--- config.mk ---
export PLATFORM = asap7
export DESIGN_NAME = regfile_mp
export DESIGN_NICKNAME = d
export VERILOG_FILES = /design/src/rtl/regfile_mp_pkg.sv /design/src/rtl/regfile_scoreboard.sv /design/src/rtl/regfile_mp.sv
export SDC_FILE = /design/constraint.sdc
export NUM_CORES = 2
export LEC_CHECK = 0
export BUFFER_PORTS_ARGS = -buffer_cell BUFx2_ASAP7_75t_R
export CORE_MARGIN = 1.2
export CORE_UTILIZATION = 50
export CORNER = TC
export CTS_CLUSTER_DIAMETER = 20
export DETAILED_ROUTE_END_ITERATION = 8
export HOLD_SLACK_MARGIN = 10.0
export PLACE_DENSITY = 0.64
export RECOVER_POWER = 50
export SLEW_MARGIN = 0
export SYNTH_ARGS = -nofsm -noshare
export SYNTH_HDL_FRONTEND = slang
export SYNTH_SLANG_ARGS = --single-unit
--- constraint.sdc ---
# times in ps, capacitances in fF
create_clock -name clock -period 464 [get_ports clock]
set_clock_uncertainty 15 [all_clocks]
set_input_delay 92.8 -clock clock [delete_from_list [all_inputs] [get_ports clock]]
set_output_delay 92.8 -clock clock [all_outputs]
set_load 1 [all_outputs]
--- src/rtl/regfile_mp_pkg.sv ---
// Shared constants and types for the multi-port register file.
package regfile_mp_pkg;
  localparam int DEF_DATA_W = 32;
  localparam int DEF_ADDR_W = 5;
  localparam int DEF_NREAD  = 2;
  localparam int NREAD_MAX  = 4;

  typedef logic [DEF_ADDR_W-1:0] regIdx_t;

  function automatic bit nreadLegal(int n);
    return (n >= 1) && (n <= NREAD_MAX);
  endfunction
endpackage

--- src/rtl/regfile_scoreboard.sv ---
// Busy-bit scoreboard: one bit per register, set on issue, cleared on write-back.
module regfile_scoreboard #(
  parameter int ADDR_W   = 5,
  parameter int NREAD    = 2,
  parameter int ZERO_REG = 1
) (
  input  logic                    clock,
  input  logic                    Reset,
  input  logic                    Issue,
  input  logic [ADDR_W-1:0]       IssueAddr,
  input  logic                    RegWrite,
  input  logic [ADDR_W-1:0]       WriteAddr,
  input  logic [NREAD*ADDR_W-1:0] ReadAddr,
  output logic [NREAD-1:0]        ReadBusy,
  output logic                    AnyBusy
);
  localparam int DEPTH = 1 << ADDR_W;

  logic [DEPTH-1:0] busy, busyNext;
  logic             issueOk;

  assign issueOk = Issue && !((ZERO_REG != 0) && (IssueAddr == '0));

  // Clear on write-back first, then set on issue so a new producer wins.
  always_comb begin
    busyNext = busy;
    if (RegWrite) busyNext[WriteAddr] = 1'b0;
    if (issueOk)  busyNext[IssueAddr] = 1'b1;
  end

  // Busy vector; reset clears it asynchronously.
  always_ff @(posedge clock or negedge Reset) begin
    if (!Reset) busy <= '0;
    else        busy <= busyNext;
  end

  // A same-cycle write-back to the read address resolves the hazard.
  for (genvar k = 0; k < NREAD; k++) begin : gRdBusy
    logic [ADDR_W-1:0] ra;
    assign ra          = ReadAddr[k*ADDR_W +: ADDR_W];
    assign ReadBusy[k] = busy[ra] & ~(RegWrite && (WriteAddr == ra));
  end

  assign AnyBusy = |busy;
endmodule

--- src/rtl/regfile_mp.sv ---
// Multi-read-port register file with write-first bypass and busy scoreboard.
module regfile_mp
  import regfile_mp_pkg::*;
#(
  parameter int DATA_W   = DEF_DATA_W,
  parameter int ADDR_W   = DEF_ADDR_W,
  parameter int NREAD    = DEF_NREAD,
  parameter int ZERO_REG = 1
) (
  input  logic                    clock,
  input  logic                    Reset,
  input  logic [NREAD*ADDR_W-1:0] ReadAddr,
  output logic [NREAD*DATA_W-1:0] ReadData,
  output logic [NREAD-1:0]        ReadBusy,
  input  logic                    RegWrite,
  input  logic [ADDR_W-1:0]       WriteAddr,
  input  logic [DATA_W-1:0]       WriteData,
  input  logic                    Issue,
  input  logic [ADDR_W-1:0]       IssueAddr,
  output logic                    AnyBusy
);
  localparam int DEPTH = 1 << ADDR_W;

  if (!nreadLegal(NREAD)) begin : gBadNread
    $error("regfile_mp: NREAD must be in 1..4");
  end

  logic [DATA_W-1:0] mem [DEPTH];
  logic              wrOk;

  assign wrOk = RegWrite && !((ZERO_REG != 0) && (WriteAddr == '0));

  // Storage; reset wipes every register so no partial write survives.
  always_ff @(posedge clock or negedge Reset) begin
    if (!Reset) begin
      for (int i = 0; i < DEPTH; i++) mem[i] <= '0;
    end else if (wrOk) begin
      mem[WriteAddr] <= WriteData;
    end
  end

  // Combinational read ports: forced 0 in reset, zero register, write-first bypass.
  for (genvar k = 0; k < NREAD; k++) begin : gRd
    logic [ADDR_W-1:0] ra;
    logic              zeroHit, bypass;
    assign ra      = ReadAddr[k*ADDR_W +: ADDR_W];
    assign zeroHit = (ZERO_REG != 0) && (ra == '0);
    assign bypass  = RegWrite && (WriteAddr == ra);
    assign ReadData[k*DATA_W +: DATA_W] = !Reset  ? '0 :
                                          zeroHit ? '0 :
                                          bypass  ? WriteData : mem[ra];
  end

  regfile_scoreboard #(
    .ADDR_W  (ADDR_W),
    .NREAD   (NREAD),
    .ZERO_REG(ZERO_REG)
  ) uScoreboard (
    .clock    (clock),
    .Reset    (Reset),
    .Issue    (Issue),
    .IssueAddr(IssueAddr),
    .RegWrite (RegWrite),
    .WriteAddr(WriteAddr),
    .ReadAddr (ReadAddr),
    .ReadBusy (ReadBusy),
    .AnyBusy  (AnyBusy)
  );
endmodule

# --- Yosys cells after proc, flatten, opt, wreduce, memory -nomap -nowiden ---
# Cells that the tools add are included.
totals:
  regBits: 1056
  output_inout_bits: 67
  word_cells: 94
  input_bits: 56
classes:
  n_bitwise: 10
  reduce_logical: 14
  n_mux: 25
  order_cmp: 10
  n_eq_ne: 2
op_table:
  columns: ["cell", "count"]
  rows:
  - ["1024-bit bitwise mux", 1]
  - ["32-bit two-way mux", 13]
  - ["32-bit binary-select mux with 5-bit select", 2]
  - ["32-bit demux with 5-bit select", 1]
  - ["32-bit AND", 1]
  - ["32-bit NOT", 1]
  - ["32-bit bitwise OR", 1]
  - ["32-bit OR reduction", 1]
  - ["5-bit by 6-bit < comparator with 1-bit output (second input constant)", 4]
  - ["5-bit logical NOT", 4]
  - ["6-bit >= comparator (second input constant)", 3]
  - ["5-bit NOT with 6-bit output", 3]
  - ["1-bit binary-select mux with 5-bit select", 2]
  - ["1-bit demux with 5-bit select", 2]
  - ["5-bit equality test", 2]
  - ["5-bit by 1-bit >= comparator with 1-bit output (second input constant)", 2]
  - ["1-bit logical AND", 7]
  - ["6-bit by 1-bit < comparator with 1-bit output (second input constant)", 1]
  - ["1-bit two-way mux", 4]
  - ["1-bit AND", 2]
  - ["1-bit logical NOT", 2]
  - ["1-bit NOT", 2]

# --- Longest topological paths before layout ---
logic_depth:
  depth_word: 9
  ltp_mapped: 10
  ltp_nobuf: 6

# --- By module ---
# A second synthesis with hierarchy kept.
hier_totals:
  hier_cells: 7467
  area_unflattened_um2: 962.761
modules_own_cells:
  columns: ["mod", "n_inst", "cells_each", "area_each_um2"]
  rows:
  - ["regfile_mp", 1, 7165, 925.261]
  - ["regfile_scoreboard", 1, 302, 37.500]

# --- Worst setup path after synthesis ---
# OpenSTA, ideal clock, no wires.
synth_path:
  path_kind: "input-to-output"
  startpoint: "input ReadAddr[0]"
  endpoint: "output ReadData[13]"
  slack_ps: 30.1
  t_arrival_ps: 326.1
  n_path_buf: 5
  path_stages: 10
  cell_sequence: "BUFx3 -> BUFx6f -> BUFx6f -> BUFx3 -> BUFx3 -> NAND2x1 -> OA21x2 -> AOI211x1 -> AOI211x1 -> OA31x2"
synth_via:
  elab_chain_len: 7
synth_lines:
  columns: ["item", "line", "text"]
  rows:
  - ["start: declaration", "regfile_mp.sv:12", "input logic [NREAD*ADDR_W-1:0] ReadAddr,"]
  - ["5-bit NOT with 6-bit output (implied by the code)", "regfile_mp.sv:51", "bypass ? WriteData : mem[ra];"]
  - ["32-bit binary-select mux with 5-bit select", "regfile_mp.sv:51", null]
  - ["32-bit two-way mux (implied by the code) (2 in a row)", "regfile_mp.sv:51", null]
  - ["32-bit two-way mux", "regfile_mp.sv:51", null]
  - ["32-bit two-way mux (*)", "regfile_mp.sv:50", "zeroHit ? '0 :"]
  - ["32-bit two-way mux (*)", "regfile_mp.sv:49", "assign ReadData[k*DATA_W +: DATA_W] = !Reset ? '0 :"]
  - ["end: declaration", "regfile_mp.sv:13", "output logic [NREAD*DATA_W-1:0] ReadData,"]
# Every way passes the cells marked *; elsewhere a longest branch is shown, timed or not. The select of a mux whose other input is x is not followed.

# --- Worst setup path in the final report ---
layout_path:
  startpoint: "input ReadAddr[0]"
  endpoint: "output ReadData[3]"
# Same word-level chain as after synthesis.

==> metrics.yaml <==
worst_setup_path:
  slowest_stage: "OA31x2"
  critical_path_arrival_ps: 403
  crit_family: "buffers and inverters"
  required_ps: 356
  cp-start-kind: "primary input"
  crit_path_end_kind: "output port"
  path_max_fanout: 8
  crit_buf_inv: 5
  max_stage_delay_ps: 41
  crit_type: "primary input to output port"
  crit_top_cell: "BUFx12f"
  path_cells: "BUFx16f, BUFx12f, BUFx12f, BUFx12f, OR2x2, OA211x2, AOI211x1, OR4x1, AND3x1, OA31x2, BUFx3"
sta:
  slew_headroom: -0.377
  min_period_ps: 511
  setup_ws_ps: -47.3
  drv_slew: 677
  rsz0062_at_grt: "true"
  setup_violations: 112
  hold_viol: 0
  fin_setup_tns_ps: -2569
  max_freq_mhz: 1960
  period_share: 1.10
  tightest_slew_ps: 441
power:
  ir_drop_uv: 7580
  p_int_w: 0.00646
  p_sw_w: 0.00305
  power_density_nw_per_um2: 8480
  leakagePower_nw: 799
  seqPwrFrac: 0.407
  swShare: 0.321
  p_comb_frac: 0.330
  p_clk_frac: 0.263
yosys:
  synth.top_cell.area_share: 0.405
  yosysMostFrequentCell: "AO21x1"
  ys_seq_area_frac: 0.405
  synth_compound_area_frac: 0.297
  synthCells: 7251
  synth_warnings: 1
  synth.largest_area_cell: "DFFASRHQNx1"
  synthesis.area_um2: 958
  ys_top_cells_by_count: "AO21x1 (1282), NOR2x1 (1089), DFFASRHQNx1 (1024), OA211x2 (799), NAND2x1 (688)"
  netlist-cell-type-count: 40
  avgSynthCellArea_um2: 0.132
  synthXorXnorAreaFrac: 0.000670
  yosys_register_bits: 1024
  synth-adder-area-share: 0
  synth.area.top_cells: "DFFASRHQNx1 (41%), AO21x1 (12%), NOR2x1 (9.9%), OA211x2 (9.7%), NAND2x1 (6.3%)"
  synth_comb_area_leader: "compound AO/OA/AOI/OAI gates"
  synth-simple-area-share: 0.216
  synthArstFlopShare: 1.00
  synth_flop_cell: "DFFASRHQNx1"
clock_tree:
  cts-htree-levels: 2
  cts_tree: "built"
  clk_pin_slew_ps: 16
  cts_sinks: 1024
  cts_inserted_buffers: 60
  root_buffer: "BUFx16f"
  cts_buffer_depth: 3
  clk_latency_ps: 104
detailed_routing:
  drtIter0Drc: 2665
  firstDrtPassIters: 5
  ant_nets: 0
  wl_per_cell_um: 3.70
  drc_errors: 0
  wl_um: 33800
  routed_via_density: 8.90
  vias: 81200
run_status:
  violations: "max-slew violations, negative setup slack"
  outcome: "finished, violations left"
placed_design:
  hpwl_um: 21300
  gp_congestion: 0.628
  io_buffers: 122
cells_and_area:
  layout.nets: 8720
  syn_to_final_growth_pct: 17.1
  seqCellArea_um2: 388
  final_util: 0.591
  nFillCells: 10000
  num_antenna_cells: 0
  multi_input_area_um2: 494
  drive_gt1_frac: 0.301
die:
  design.die.area_um2: 2130
  start_util: 0.505
  io_pins: 123
  die_h_um: 46.2
  std_cell_rows: 161
  coreArea_um2: 1900
  die_x_um: 46.2
min_path:
  min-delay-path-class: "primary input to flop"
global_routing:
  grt_usage: 0.178
  overflow: 0
  grt_max_degree: 123
  grt_pass1_vias: 66600
  grt_pass1_wl_um: 45600
flow_run:
  drv_cap: 0
final timing paths:
check                                     start                   end  slack (ps)  depth (start not counted)
hold / removal                    WriteData[21]              mem[117]          26                          2
min in group asynchronous                 Reset              mem[757]          39                          3
hold reg to reg            uScoreboard.busy[24]  uScoreboard.busy[24]          47                          1
setup reg to reg                       mem[604]              mem[604]         280                          4
setup / recovery                    ReadAddr[0]           ReadData[3]         -47                         11
max in group asynchronous                 Reset              mem[917]         -19                          5
timing repair:
action	CTS	global route
gates resized for setup	300	143
setup buffers	223	83
endpoints found under the hold margin	136	0
pin swaps	254	155
hold buffers	18	0
endpoints found under the setup margin	66	66
gates cloned	30	29
power by group through the flow:
stage	Combinational, W	Clock, W	Sequential (W)
floorplan	0.00233	0	0.00387
global placement	0.00272	0	0.00395
detailed placement	0.00275	0	0.00395
CTS	0.00303	0.00249	0.00386
global route	0.00325	0.00257	0.00391
finish	0.00314	0.00250	0.00387
cell type report:
type	count	area share
Multi-Input combinational cell	5007	0.440
Sequential cell	1024	0.346
Timing Repair Buffer	1082	0.115
Tie cell	1024	0.0399
Clock buffer	84	0.0264
Inverter	463	0.0186
Tap cell	403	0.0105
Clock inverter	29	0.00331
Timing Repair inverter	2	0.000182
per-stage QoR:
step / instances / hold slack (ps) / power (W) / setup WS, ps / instance area (um^2)
floorplan: 8274 / 43.0 / 0.00620 / 30.1 / 1000
global placement: 8624 / 45.5 / 0.00667 / -66.6 / 1030
detailed placement: 8624 / 46.1 / 0.00670 / -66.3 / 1030
CTS: 9007 / 10.2 / 0.00938 / -44.2 / 1110
global route: 9118 / 18.2 / 0.00973 / -48.4 / 1120
finish: 9118 / 26.0 / 0.00951 / -47.3 / 1120
flip-flops by register name, summed over array words and instances (netlist names):
| register | cells |
|---|---|
| mem | 992 |
| uScoreboard.busy | 32 |
per-layer routing:
layer	track usage	vias to the layer above	wire length [um]
M1	-	26700	-
M2	0.404	45500	10000
M3	0.362	8266	16200
M4	0.0637	659	6120
M5	0.0418	25	1230
M6	0.00128	12	42
M7	0.00280	-	69
kinds of logic (layout without fill, tap and decap cells):
group | count (synthesis) | in the layout
other | 1 | 1024
flip-flops | 1024 | 1024
AO/OA/AOI/OAI | 2659 | 2659
AND/OR/NAND/NOR | 2344 | 2344
XOR/XNOR | 4 | 4
buffers and inverters | 1219 | 1660
layout by cell type (no fill, tap or decap), types with 34 or more instances in the layout:
master,count
AO21x1,1282
NOR2x1,1088
DFFASRHQNx1,1024
TIEHIx1,1024
OA211x2,799
NAND2x1,681
BUFx3,559
INVx1,453
OA21x2,239
BUFx6f,202
AND2x2,153
BUFx2,132
OR2x2,125
BUFx12f,116
AOI211x1,113
OR4x1,111
AND3x1,86
OR3x1,61
BUFx24,58
BUFx4f,47
OAI21x1,40
OA31x2,36
AO221x1,34
No activity file was read; power rests on OpenSTA's default activity.
